`config.mk`:
```
export PLATFORM = ihp-sg13g2
export DESIGN_NAME = fp16_divider
export DESIGN_NICKNAME = d
export VERILOG_FILES = /design/src/rtl/fp16_pkg.sv /design/src/rtl/fp16_mant_div_step.sv /design/src/rtl/fp16_divider.sv
export SDC_FILE = /design/constraint.sdc
export NUM_CORES = 1
export LEC_CHECK = 0
export BUFFER_PORTS_ARGS = -buffer_cell sg13g2_buf_2
export CORE_MARGIN = 24
export CORE_UTILIZATION = 40
export DETAILED_ROUTE_END_ITERATION = 8
export PLACE_DENSITY_LB_ADDON = 0.12
export SYNTH_ARGS = -nofsm -noshare
export SYNTH_HDL_FRONTEND = slang
export SYNTH_HIERARCHICAL = 1
export SYNTH_SLANG_ARGS = --single-unit
```
`constraint.sdc`:
```
create_clock -name CLK -period 2 [get_ports CLK]
set_clock_uncertainty 0.05 [all_clocks]
set_input_delay 0.4 -clock CLK [delete_from_list [all_inputs] [get_ports CLK]]
set_output_delay 0.4 -clock CLK [all_outputs]
set_load 0.005 [all_outputs]
```
`src/rtl/fp16_pkg.sv`:
```
// Shared fp16 number conventions for the divider and the registered multiplier:
// field widths, special encodings, operand classes and divider FSM states.
package fp16_pkg;

   localparam int FP16_EXP_W = 5;
   localparam int FP16_MAN_W = 10;
   localparam int FP16_BIAS  = 15;

   localparam logic [15:0] FP16_QNAN    = 16'h7E00;
   localparam logic [4:0]  FP16_EXP_MAX = 5'h1F;

   // Operand class; subnormals are folded into ZERO (flush-to-zero).
   typedef enum logic [1:0] {
      CLS_ZERO   = 2'd0,
      CLS_NORMAL = 2'd1,
      CLS_INF    = 2'd2,
      CLS_NAN    = 2'd3
   } cls_e;

   // Divider sequencing states.
   typedef enum logic [1:0] {
      ST_IDLE = 2'd0,
      ST_DIV  = 2'd1,
      ST_NORM = 2'd2,
      ST_DONE = 2'd3
   } state_e;

   // Classify an fp16 operand from its exponent and stored mantissa.
   function automatic cls_e fp16_classify(input logic [4:0] exp_f, input logic [9:0] man_f);
      cls_e c;
      if (exp_f == 5'd0)
         c = CLS_ZERO;
      else if (exp_f == FP16_EXP_MAX)
         c = (man_f == 10'd0) ? CLS_INF : CLS_NAN;
      else
         c = CLS_NORMAL;
      return c;
   endfunction

endpackage

```
`src/rtl/fp16_mant_div_step.sv`:
```
// One restoring-division step on the 11-bit significands: compare, conditionally
// subtract, then shift the partial remainder left for the next quotient bit.
module fp16_mant_div_step (
   input  logic [11:0] rem,
   input  logic [10:0] mb,
   output logic        qbit,
   output logic [11:0] next_rem
);

   logic [11:0] diff;

   // Remainder stays below 2*mb, so the shifted value always fits in 12 bits.
   always_comb begin
      qbit     = (rem >= {1'b0, mb});
      diff     = qbit ? (rem - {1'b0, mb}) : rem;
      next_rem = diff << 1;
   end

endmodule

```
`src/rtl/fp16_divider.sv`:
```
// Sequential fp16 divider: out = A / B, one quotient bit per clock using a
// restoring mantissa divider. Truncating rounding, subnormals flushed to zero.
// Handshake: a start seen while busy=0 (IDLE or DONE) is accepted on that edge;
// busy stays high until the result edge, where done pulses for one cycle and
// out is updated; out then holds until the next done. Start is ignored while busy.
module fp16_divider
   import fp16_pkg::*;
#(
   parameter int EXP_W = FP16_EXP_W,
   parameter int MAN_W = FP16_MAN_W,
   parameter int BIAS  = FP16_BIAS
) (
   input  logic        CLK,
   input  logic        RESETn,
   input  logic        start,
   input  logic [15:0] A,
   input  logic [15:0] B,
   output logic        busy,
   output logic        done,
   output logic [15:0] out,
   output logic [1:0]  dbg_state
);

   localparam logic [1:0] S_IDLE = 2'(ST_IDLE);
   localparam logic [1:0] S_DIV  = 2'(ST_DIV);
   localparam logic [1:0] S_NORM = 2'(ST_NORM);
   localparam logic [1:0] S_DONE = 2'(ST_DONE);

   logic [1:0]       state;
   logic [3:0]       cnt;
   logic             sign;
   logic [EXP_W-1:0] ea;
   logic [EXP_W-1:0] eb;
   logic [MAN_W:0]   mb;
   logic [MAN_W+1:0] rem;
   logic [MAN_W+1:0] q;
   cls_e             cls_a;
   cls_e             cls_b;

   logic             step_qbit;
   logic [MAN_W+1:0] step_rem;

   logic [6:0]       e_val;
   logic [MAN_W-1:0] mant;
   logic [15:0]      res;

   assign dbg_state = state;

   fp16_mant_div_step u_step (
      .rem      (rem),
      .mb       (mb),
      .qbit     (step_qbit),
      .next_rem (step_rem)
   );

   // Normalise the quotient, apply range limits, then let special operand
   // classes override the arithmetic result.
   always_comb begin
      e_val = 7'(ea) - 7'(eb) + 7'(BIAS) - (q[MAN_W+1] ? 7'd0 : 7'd1);
      mant  = q[MAN_W+1] ? q[MAN_W:1] : q[MAN_W-1:0];
      res   = {sign, e_val[EXP_W-1:0], mant};
      if (e_val[6] || (e_val == 7'd0))
         res = {sign, 15'h0000};
      else if (e_val >= 7'd31)
         res = {sign, FP16_EXP_MAX, 10'h000};

      if ((cls_a == CLS_NAN) || (cls_b == CLS_NAN) ||
          ((cls_a == CLS_ZERO) && (cls_b == CLS_ZERO)) ||
          ((cls_a == CLS_INF)  && (cls_b == CLS_INF)))
         res = FP16_QNAN;
      else if ((cls_b == CLS_ZERO) || (cls_a == CLS_INF))
         res = {sign, FP16_EXP_MAX, 10'h000};
      else if ((cls_a == CLS_ZERO) || (cls_b == CLS_INF))
         res = {sign, 15'h0000};
   end

   // Control FSM, iteration counter, datapath capture and the output register.
   always_ff @(posedge CLK or negedge RESETn) begin
      if (!RESETn) begin
         state <= S_IDLE;
         cnt   <= 4'd0;
         sign  <= 1'b0;
         ea    <= '0;
         eb    <= '0;
         mb    <= '0;
         rem   <= '0;
         q     <= '0;
         cls_a <= CLS_ZERO;
         cls_b <= CLS_ZERO;
         busy  <= 1'b0;
         done  <= 1'b0;
         out   <= 16'h0000;
      end else begin
         done <= 1'b0;
         case (state)
            S_IDLE, S_DONE: begin
               if (start) begin
                  sign  <= A[15] ^ B[15];
                  ea    <= A[14:10];
                  eb    <= B[14:10];
                  rem   <= {1'b0, 1'b1, A[9:0]};
                  mb    <= {1'b1, B[9:0]};
                  cls_a <= fp16_classify(A[14:10], A[9:0]);
                  cls_b <= fp16_classify(B[14:10], B[9:0]);
                  q     <= '0;
                  cnt   <= 4'd11;
                  busy  <= 1'b1;
                  state <= S_DIV;
               end else begin
                  state <= S_IDLE;
               end
            end
            S_DIV: begin
               q[cnt] <= step_qbit;
               rem    <= step_rem;
               if (cnt == 4'd0)
                  state <= S_NORM;
               else
                  cnt <= cnt - 4'd1;
            end
            S_NORM: begin
               out   <= res;
               done  <= 1'b1;
               busy  <= 1'b0;
               state <= S_DONE;
            end
            default: begin
               state <= S_IDLE;
            end
         endcase
      end
   end

endmodule

```
==> summary.md, run 1 <==
| Metric | Value |
|---|---|
| Number of rows created at floorplan | 37 |
| Final Slew Violations | 0 |
| Violated checks | fanout limit |
| Core utilization of the finished layout | 48.8% |
| Synth Register Bits | 74 |
| Taps Inserted | 0 |
| Part of the cycle the worst path needs | 91.1% |
| Number of design-rule violations left by the first detailed-router iteration | 240 |
| Maximum level of the CTS H-tree | 4 |
| Overall Global Routing Usage | 6.35% |
| Post-route cell area | 9930 um2 |
| Final global-route overflow total | 0 |
| Largest driver fanout on the critical path | 8 |
| Number of endpoints failing setup at the final stage | 0 |
| Clock net sink count | 74 |
| Top-level I/O count | 55 |
| Yosys synthesis warning count | 4 |
| Proportion of synthesized chip area in sequential cells | 42.6% |
| Routed WL | 17100 um |
| Half-perimeter wire length after detailed placement | 13600 um |
| Vias in the first global route | 4295 |
| Post-Syn Area | 8520 um2 |
| Launching element type of the critical path | flop |
| WL Metal2 | 9250 um |
| # DRC | 0 |
| Largest net degree at the start of global routing | 17 |
| Status | complete, but fails checks |
| Average vias per placed instance | 6.31 |
| Post-Syn Area per Cell | 14.9 um2 |
| Routability cong. | 0.496 |
| Fraction of layout cells with a size suffix above 1 | 11.8% |
| Sequential standard cell area | 3630 um2 |
| CTS Buffer Depth | 2 |
| Number of hold violations in the final report | 0 |
| Most common cell after layout, fill and taps aside | sg13g2_dfrbpq_1 |
| CTS tree | done |
| Initial core utilization | 41.9% |
| Routed WL per cell | 25.4 um |
| Pins over their fanout limit | 1 |
| Vias post-DR | 4234 |
| Worst endpoint required time | 2120 ps |
| Number of clock buffers inserted by TritonCTS | 17 |
| Number of distinct library cells after synthesis | 32 |
| Area taken by multi-input logic gates | 4450 um2 |
| Main flop type after synthesis | sg13g2_dfrbpq_1 |
| Capturing element type of the critical path | flop |
| Number of nets in the synthesized netlist | 606 |
| Wire length of the first global-routing pass | 27200 um |
| Height of the die | 194 um |
| Die Span X | 194 um |
| Hold-fix buffers, CTS | 0 |
| Filler instances | 1209 |
| Type of the worst setup path | flop to flop |
| Placeable core region | 20300 um2 |
| Setup repair after global routing missed its margin | no |
| Port Buffers | 54 |
| Post-detailed-route count of antenna-violating nets | 0 |
| Headroom to the max-slew limit | 83.2% |
| Number of cells on the worst reg-to-reg path | 11 |
| Diodes inserted | 0 |
| Highest attainable clock frequency | 549 MHz |
| Number of antenna violations at the first check in global routing | 0 |
| Pin slew with the least headroom to its limit | 420 ps |
| CTS root buf | sg13g2_buf_8 |
| Commonest cells after routing, fill and taps aside | sg13g2_dfrbpq_1 (74), sg13g2_nand2_1 (59), sg13g2_o21ai_1 (59), sg13g2_buf_2 (58), sg13g2_buf_1 (52) |
| Metal3 routed WL | 7520 um |
| Data arrival time of the worst path | 1940 ps |
| Layout Area Growth over Synthesis | 16.6% |
| Setup TNS after final layout | 0 ps |
| Worst min-delay path category | flop to flop |
| Total Die Area | 37600 um2 |
| CTS clock-pin slew for the worst setup and hold paths | 30 ps |
| Worst-Skew Late Latency | 300 ps |
| Final nets | 702 |
| Shortest clock period the worst path allows after layout | 1820 ps |
| Cell depth of the worst min-delay path | 2 |
| Routed length on Metal4 | 308 um |
| Max-Cap Viols | 0 |
| Post-place instance area | 9080 um2 |
| Detailed Routing Iterations Pass 1 | 4 |
| Mapped Cells | 571 |
layout make-up:
cell class / instances / share of cell area (%)
clock buffer: 17 / 7.54
clock inverter: 6 / 0.329
inverter: 26 / 1.42
multi-input combinational: 436 / 44.8
sequential: 74 / 36.5
tie: 1 / 0.0731
timing repair buffer: 111 / 9.33
cells in the mapped netlist, types with 2 or more instances:
cell / instances / area share (%)
sg13g2_or3_1: 5 / 0.75
sg13g2_and4_1: 2 / 0.34
sg13g2_and2_1: 16 / 1.7
sg13g2_nand4_1: 10 / 1.3
sg13g2_nand3_1: 30 / 3.2
sg13g2_nand3b_1: 7 / 1.0
sg13g2_dfrbpq_1: 74 / 43
sg13g2_a221oi_1: 11 / 1.9
sg13g2_inv_1: 26 / 1.7
sg13g2_nor2_1: 35 / 3.0
sg13g2_o21ai_1: 59 / 6.3
sg13g2_nor2b_1: 17 / 1.8
sg13g2_nand2b_1: 28 / 3.0
sg13g2_xnor2_1: 22 / 3.7
sg13g2_xor2_1: 6 / 1.0
sg13g2_buf_2: 2 / 0.21
sg13g2_a21o_1: 12 / 1.8
sg13g2_buf_1: 26 / 2.2
sg13g2_nor4_1: 12 / 1.5
sg13g2_or2_1: 16 / 1.7
sg13g2_buf_4: 5 / 0.85
sg13g2_or4_1: 4 / 0.68
sg13g2_nand2_1: 59 / 5.0
sg13g2_a22oi_1: 8 / 1.0
sg13g2_nor3_1: 8 / 0.85
sg13g2_a21oi_1: 38 / 4.0
sg13g2_mux2_1: 28 / 6.0
critical path: stages, from the launching register on:
cell             delay [ps]
sg13g2_dfrbpq_1         210
sg13g2_nor2b_1          170
sg13g2_a221oi_1         100
sg13g2_buf_2            120
sg13g2_nor4_2           140
sg13g2_a21oi_1           60
sg13g2_a221oi_1         230
sg13g2_o21ai_1          130
sg13g2_buf_1            120
sg13g2_inv_1             70
sg13g2_buf_1            180
sg13g2_o21ai_1          100
sequential cells by signal (all words and copies together), names as in the netlist:
name / count
cls_b: 2
mb: 11
out: 16
sign: 1
q: 12
cnt: 4
busy: 1
done: 1
dbg_state: 2
eb: 5
rem: 12
cls_a: 2
ea: 5
worst paths after layout:
path,slack (ps),endpoint,start
worst max-delay path,180,q[2],mb[0]
worst min-delay path,230,out[8],out[8]
worst max register to register,180,q[2],mb[0]
worst min register to register,230,out[8],out[8]
max in group asynchronous,1070,mb[6],RESETn
min in group asynchronous,290,cnt[1],RESETn
cells by family (layout without fill, tap and decap cells):
group                  count (synthesis)  after routing  share of synthesized area, %
AO/OA/AOI/OAI                        129            129                          15.2
multiplexers                          28             28                          5.97
flip-flops                            74             74                          42.6
other                                  1              1                        0.0852
AND/OR/NAND/NOR                      251            251                          26.2
XOR/XNOR                              28             28                          4.77
buffers and inverters                 60            160                          5.22
layer usage:
metal	track usage, %	share of wire (%)	vias to the layer above
Metal5	0	0	-
Metal4	0.0120	1.8	0
Metal3	10.1	44	74
Metal2	15.9	54	1929
Metal1	-	-	2231
timing repair:
action | in CTS | in global routing
setup buffers | 0 | 7
resized for setup | 0 | 1
setup endpoints to repair | 0 | 25
per-stage QoR:
step	worst slack (ps)	cells	hold WS, ps
final	178	671	232
after global routing	7.25	671	232
after CTS	58.9	664	233
after detailed placement	57.4	641	228
after global placement	104	641	224
after floorplan	328	571	213
Power of run 1 is left out: the tool's default activity adds up to more than one toggle a clock period on the data nets, which glitch-free logic cannot reach.
==> run 2: changes to the inputs <==
- HOLD_SLACK_MARGIN: not set -> 0.03
- clock period: 2 -> 1.6 ns (I/O delays scaled with it)
==> run 2 against run 1 <==
The run ends with fanout limit, setup timing unresolved. Sequential share of layout area decreased by 3.3 points. Die area unchanged. Critical path depth increased by 2. Non-clock buffer count increased by 97. Critical path type unchanged. Final cell count increased by 16%.
==> summary.md, run 2 (synthesis results as in run 1) <==
| Metric | Value |
|---|---|
| Final Slew Violations | 0 (unchanged) |
| Finished Layout Cells | 777 (+16%) |
| Average vias per placed instance | 5.99 (-5.0%) |
| Total Die Area | 37600 um2 (unchanged) |
| Clock net sink count | 74 (unchanged) |
| Post-place instance area | 9730 um2 (+7.1%) |
| Vias in the first global route | 4803 (+12%) |
| Fraction of layout cells with a size suffix above 1 | 19.3% (+7.5 points) |
| Detailed Routing Iterations Pass 1 | 5 (+1) |
| Layout Area Growth over Synthesis | 29.4% |
| Height of the die | 194 um (unchanged) |
| # DRC | 0 (unchanged) |
| Shortest clock period the worst path allows after layout | 1710 ps (-111 ps) |
| Highest attainable clock frequency | 584 MHz (+6.5%) |
| Setup repair after global routing missed its margin | yes |
| Capturing element type of the critical path | flop |
| Worst setup slack before clock tree synthesis | -121 ps (-178 ps) |
| Number of rows created at floorplan | 37 (unchanged) |
| Part of the cycle the worst path needs | 107% (+16 points) |
| Placeable core region | 20300 um2 (unchanged) |
| Half-perimeter wire length after detailed placement | 14600 um (+7.5%) |
| Final global-route overflow total | 0 (unchanged) |
| Launching element type of the critical path | flop |
| Worst hold slack | 177 ps (-55.0 ps) |
| Commonest cells after routing, fill and taps aside | sg13g2_buf_1 (132), sg13g2_buf_2 (76), sg13g2_o21ai_1 (59), sg13g2_dfrbpq_1 (59), sg13g2_nand2_1 (48) |
| Routed WL per cell | 24.2 um (-4.8%) |
| Pins over their fanout limit | 1 (unchanged) |
| Violated checks | fanout limit, setup timing |
| Number of endpoints failing setup at the final stage | 21 (+21) |
| Number of cells on the worst reg-to-reg path | 13 (+2) |
| Number of design-rule violations left by the first detailed-router iteration | 238 (-0.83%) |
| Number of antenna violations at the first check in global routing | 0 (unchanged) |
| Vias post-DR | 4656 (+10%) |
| Type of the worst setup path | flop to flop |
| Pin slew with the least headroom to its limit | 346 ps (-74.7 ps) |
| Slack of the worst reg-to-reg path | -110 ps (-290 ps) |
| Final nets | 799 (+14%) |
| Number of clock buffers inserted by TritonCTS | 17 (unchanged) |
| Diodes inserted | 0 (unchanged) |
| Overall Global Routing Usage | 6.94% (+0.59 points) |
| Largest driver fanout on the critical path | 8 (unchanged) |
| Post-route cell area | 11000 um2 (+11%) |
| Placed cell count | 712 (+11%) |
| Port Buffers | 54 (unchanged) |
| Worst min-delay path category | primary input to flop |
| Cell depth of the worst min-delay path | 2 (unchanged) |
| Worst endpoint required time | 1720 ps (-400 ps) |
| Top Registers | out: 16 flops, q: 12 flops, rem: 12 flops |
| Number of hold violations in the final report | 0 (unchanged) |
| Status | complete, but fails checks |
| Taps Inserted | 0 (unchanged) |
| Register name with the most flops | out |
| CTS root buf | sg13g2_buf_8 |
| Filler instances | 1187 (-1.8%) |
| Data arrival time of the worst path | 1830 ps (-110 ps) |
| Worst-Skew Late Latency | 290 ps (about the same) |
| CTS tree | done |
| Routability cong. | 0.487 (-1.9%) |
| Top-level I/O count | 55 (unchanged) |
| CTS Buffer Depth | 2 (unchanged) |
| Wire length of the first global-routing pass | 30000 um (+10%) |
| Routed WL | 18800 um (+10%) |
| Largest net degree at the start of global routing | 17 (unchanged) |
| Die Span X | 194 um (unchanged) |
| Maximum level of the CTS H-tree | 4 (unchanged) |
| Most common cell after layout, fill and taps aside | sg13g2_buf_1 |
| Largest register FFs | 16 (unchanged) |
| CTS clock-pin slew for the worst setup and hold paths | 30 ps (about the same) |
| Post-route setup slack | -111 ps (-289 ps) |
| Post-detailed-route count of antenna-violating nets | 0 (unchanged) |
| Max-Cap Viols | 0 (unchanged) |
| Headroom to the max-slew limit | 86.2% (+3.0 points) |
| Initial core utilization | 41.9% (unchanged) |
[run 2: changes by cell type in the layout (fill, tap and decap cells not counted), moves of 11 or more]
cell	previous run	this run
sg13g2_dfrbpq_1	74	59
sg13g2_buf_2	58	76
sg13g2_dfrbpq_2	0	15
sg13g2_nand2_2	0	11
sg13g2_buf_1	52	132
sg13g2_nand2_1	59	48
[run 2: metal layers]
layer,wire (um),GRT usage (%)
Metal5,0,0
Metal4,486,0.0360
Metal3,7920,10.8
Metal2,10400,17.7
[run 2: area by class of cell]
cell class              instances  area [um2]  area share [%]
flip-flops and latches         74        3650            33.2
inverters                      26         143            1.30
tie cells                       1        7.26          0.0659
multi-input cells             436        4590            41.7
clock inverters                 6        32.7           0.296
repair buffers                208        1780            16.1
clock buffers                  26         815            7.39
[run 2: timing repair]
action,4_1_cts,5_1_grt
gates resized for setup,17,36
pin swaps,20,28
setup buffers,27,16
setup endpoints to repair,27,38
hold buffers,0,0
[run 2: metrics by stage]
stage                     utilization [%]  setup TNS [ps]
after global placement               47.8            -248
after detailed placement             47.8           -1020
after floorplan                         -            -408
final                                54.2           -1410
after global routing                 54.2           -4120
after CTS                            53.2            -938
[run 2: worst max-delay path: stages, from the launching register on]
cell and delay, ps:
sg13g2_dfrbpq_2 190, sg13g2_nand2b_1 100, sg13g2_a221oi_1 220, sg13g2_nor4_2 90, sg13g2_a221oi_1 90, sg13g2_buf_2 110
sg13g2_a21oi_2 60, sg13g2_o21ai_1 140, sg13g2_buf_4 160, sg13g2_buf_1 90, sg13g2_nand2_2 50, sg13g2_xnor2_1 100
sg13g2_a21oi_1 80, sg13g2_a21oi_1 70
[run 2: final timing paths]
| path | end | startpoint |
|---|---|---|
| max | rem[2] | mb[1] |
| min | mb[1] | B[1] |
| max reg2reg | rem[2] | mb[1] |
| min reg2reg | out[0] | out[0] |
| max in group asynchronous | out[12] | RESETn |
| min in group asynchronous | q[4] | RESETn |
Power of run 2 is left out for the same reason.
==> run 3: changes to the inputs <==
- clock period: 1.6 -> 1.5 ns (I/O delays scaled with it)
==> run 3 against run 2 <==
The flow still finishes with violations (fanout limit, setup timing). Critical path depth down 1. Die area unchanged. Setup slack worse by 120 ps. Sequential cell count unchanged. Hold slack worse by 19 ps. Fmax down 1.1%. Sequential share of layout area down 0.25 points. Clock-buffer cell count down 2. Final cell count up 2.7%. Register-to-register slack worse by 120 ps. Routed wire length down 2.0%. Largest cell class unchanged.
==> summary.md, run 3 (synthesis results as in run 1) <==
| Metric | Value |
|---|---|
| Number of buffer and inverter stages on the critical path | 2 (-1) |
| Half-perimeter wire length after detailed placement | 14800 um (+1.6%) |
| Number of hold violations in the final report | 0 (unchanged) |
| Final Slew Violations | 0 (unchanged) |
| Largest register FFs | 16 (unchanged) |
| Diodes inserted | 0 (unchanged) |
| Setup repair after global routing missed its margin | yes |
| Top Registers | out: 16 flops, q: 12 flops, rem: 12 flops |
| Overall Global Routing Usage | 6.80% (-0.14 points) |
| Max-Cap Viols | 0 (unchanged) |
| Port Buffers | 54 (unchanged) |
| Pins over their fanout limit | 1 (unchanged) |
| Average vias per placed instance | 5.76 (-3.8%) |
| Largest driver fanout on the critical path | 5 (-3) |
| Top delay family on crit path | compound AO/OA/AOI/OAI gates |
| Top-level I/O count | 55 (unchanged) |
| Part of the cycle the worst path needs | 115% (+8.5 points) |
| Sequence of cells on the critical path | nor2b_2, or4_1, nor4_2, a21oi_1, a221oi_1, o21ai_1, buf_2, buf_1, nand2_2, xnor2_1, a21oi_2, a21oi_1 |
| Final nets | 822 (+2.9%) |
| Pin slew with the least headroom to its limit | 335 ps (-10.9 ps) |
| Maximum level of the CTS H-tree | 4 (unchanged) |
| Number of antenna violations at the first check in global routing | 0 (unchanged) |
| Taps Inserted | 0 (unchanged) |
| Total Die Area | 37600 um2 (unchanged) |
| Number of clock buffers inserted by TritonCTS | 17 (unchanged) |
| Routed length on Metal4 | 481 um (-1.0%) |
| Cell with the largest stage delay on the worst path | sg13g2_or4_1 |
| Capturing element type of the critical path | flop |
| Largest net degree at the start of global routing | 17 (unchanged) |
| Core utilization of the finished layout | 54.5% (+0.33 points) |
| Violated checks | fanout limit, setup timing |
| Worst endpoint required time | 1620 ps (-100 ps) |
| CTS root buf | sg13g2_buf_8 |
| CTS clock-pin slew for the worst setup and hold paths | 30 ps (about the same) |
| Post-route setup slack | -231 ps (-120 ps) |
| Vias post-DR | 4598 (-1.2%) |
| Layout Area Growth over Synthesis | 30.1% |
| Fraction of layout cells with a size suffix above 1 | 16.7% (-2.6 points) |
| Most common cell after layout, fill and taps aside | sg13g2_buf_1 |
| Hold-fix buffers, CTS | 0 (unchanged) |
| Routability cong. | 0.490 (+0.64%) |
| Post-detailed-route count of antenna-violating nets | 0 (unchanged) |
| CTS tree | done |
| Metal3 routed WL | 7860 um (-0.66%) |
| Worst setup startpoint | rem[4] |
| Height of the die | 194 um (unchanged) |
| Status | complete, but fails checks |
| Number of design-rule violations left by the first detailed-router iteration | 167 (-30%) |
| Worst-Skew Late Latency | 300 ps (about the same) |
| CP most frequent cell | sg13g2_a21oi_1 |
| Clock net sink count | 74 (unchanged) |
| Vias in the first global route | 4828 (+0.52%) |
| Placeable core region | 20300 um2 (unchanged) |
| Highest attainable clock frequency | 578 MHz (-1.1%) |
| Headroom to the max-slew limit | 86.7% (+0.43 points) |
| Launching element type of the critical path | flop |
| # DRC | 0 (unchanged) |
| Routed WL | 18400 um (-2.0%) |
| Register name with the most flops | out |
| Slowest cell delay on critical path | 220 ps (about the same) |
| Type of the worst setup path | flop to flop |
| CTS Buffer Depth | 2 (unchanged) |
| Commonest cells after routing, fill and taps aside | sg13g2_buf_1 (160), sg13g2_buf_2 (72), sg13g2_dfrbpq_1 (62), sg13g2_o21ai_1 (59), sg13g2_nand2_1 (49) |
| Routed WL per cell | 23.1 um (-4.6%) |
| Number of rows created at floorplan | 37 (unchanged) |
| Data arrival time of the worst path | 1850 ps (+20 ps) |
| Detailed Routing Iterations Pass 1 | 4 (-1) |
| Wire length of the first global-routing pass | 29500 um (-1.6%) |
| Initial core utilization | 41.9% (unchanged) |
| Worst min-delay path category | primary input to flop |
| Shortest clock period the worst path allows after layout | 1730 ps (+19.9 ps) |
| Launch point of the worst hold path | B[5] |
| Startpoint of the lowest-slack register-to-register path | rem[4] |
| Number of endpoints failing setup at the final stage | 34 (+62%) |
| WL Metal2 | 10100 um (-3.1%) |
| Die Span X | 194 um (unchanged) |
| Final global-route overflow total | 0 (unchanged) |
## run 3: worst reg2reg max path, stage by stage (launching register included)
cell,delay (ps)
sg13g2_dfrbpq_2,190
sg13g2_nor2b_2,90
sg13g2_or4_1,220
sg13g2_nor4_2,170
sg13g2_a21oi_1,60
sg13g2_a221oi_1,180
sg13g2_o21ai_1,150
sg13g2_buf_2,130
sg13g2_buf_1,80
sg13g2_nand2_2,40
sg13g2_xnor2_1,100
sg13g2_a21oi_2,80
sg13g2_a21oi_1,70
## run 3: metrics by stage
| stage | setup slack [ps] | cell area, um2 | setup TNS [ps] | hold WS [ps] | cells |
|---|---|---|---|---|---|
| after floorplan | -139 | 8570 | -2720 | 213 | 571 |
| after global placement | -184 | 10000 | -3460 | 224 | 751 |
| after detailed placement | -238 | 10000 | -5250 | 229 | 751 |
| after CTS | -156 | 11000 | -3500 | 129 | 798 |
| after global routing | -347 | 11100 | -8610 | 133 | 798 |
| final | -231 | 11100 | -4220 | 158 | 798 |
## run 3: final cells by class
type | count | area, um2
flip-flops and latches | 74 | 3650
repair buffers | 231 | 1900
fillers | 1207 | 9260
multi-input cells | 436 | 4560
tie cells | 1 | 7.26
clock inverters | 6 | 32.7
inverters | 26 | 142
clock buffers | 24 | 800
## run 3: per-layer routing
layer	share of wire, %	GRT usage, %
Metal5	0	0
Metal2	55	17.0
Metal3	43	10.8
Metal4	2.6	0.0840
## run 3: repair_timing
item,in CTS,in global routing
gates resized for setup,21,13
setup buffers,18,8
pin swaps,18,25
endpoints found under the hold margin,0,0
gates cloned,0,0
setup endpoints to repair,35,38
## run 3: final timing paths
check | slack (ps) | cells past startpoint | end
min in group asynchronous | 190 | 1 | q[3]
setup / recovery | -230 | 12 | rem[4]
setup reg to reg | -230 | 12 | rem[4]
max in group asynchronous | 780 | 3 | eb[4]
hold reg to reg | 240 | 2 | out[4]
hold / removal | 160 | 2 | mb[5]
Power of run 3 is left out for the same reason.
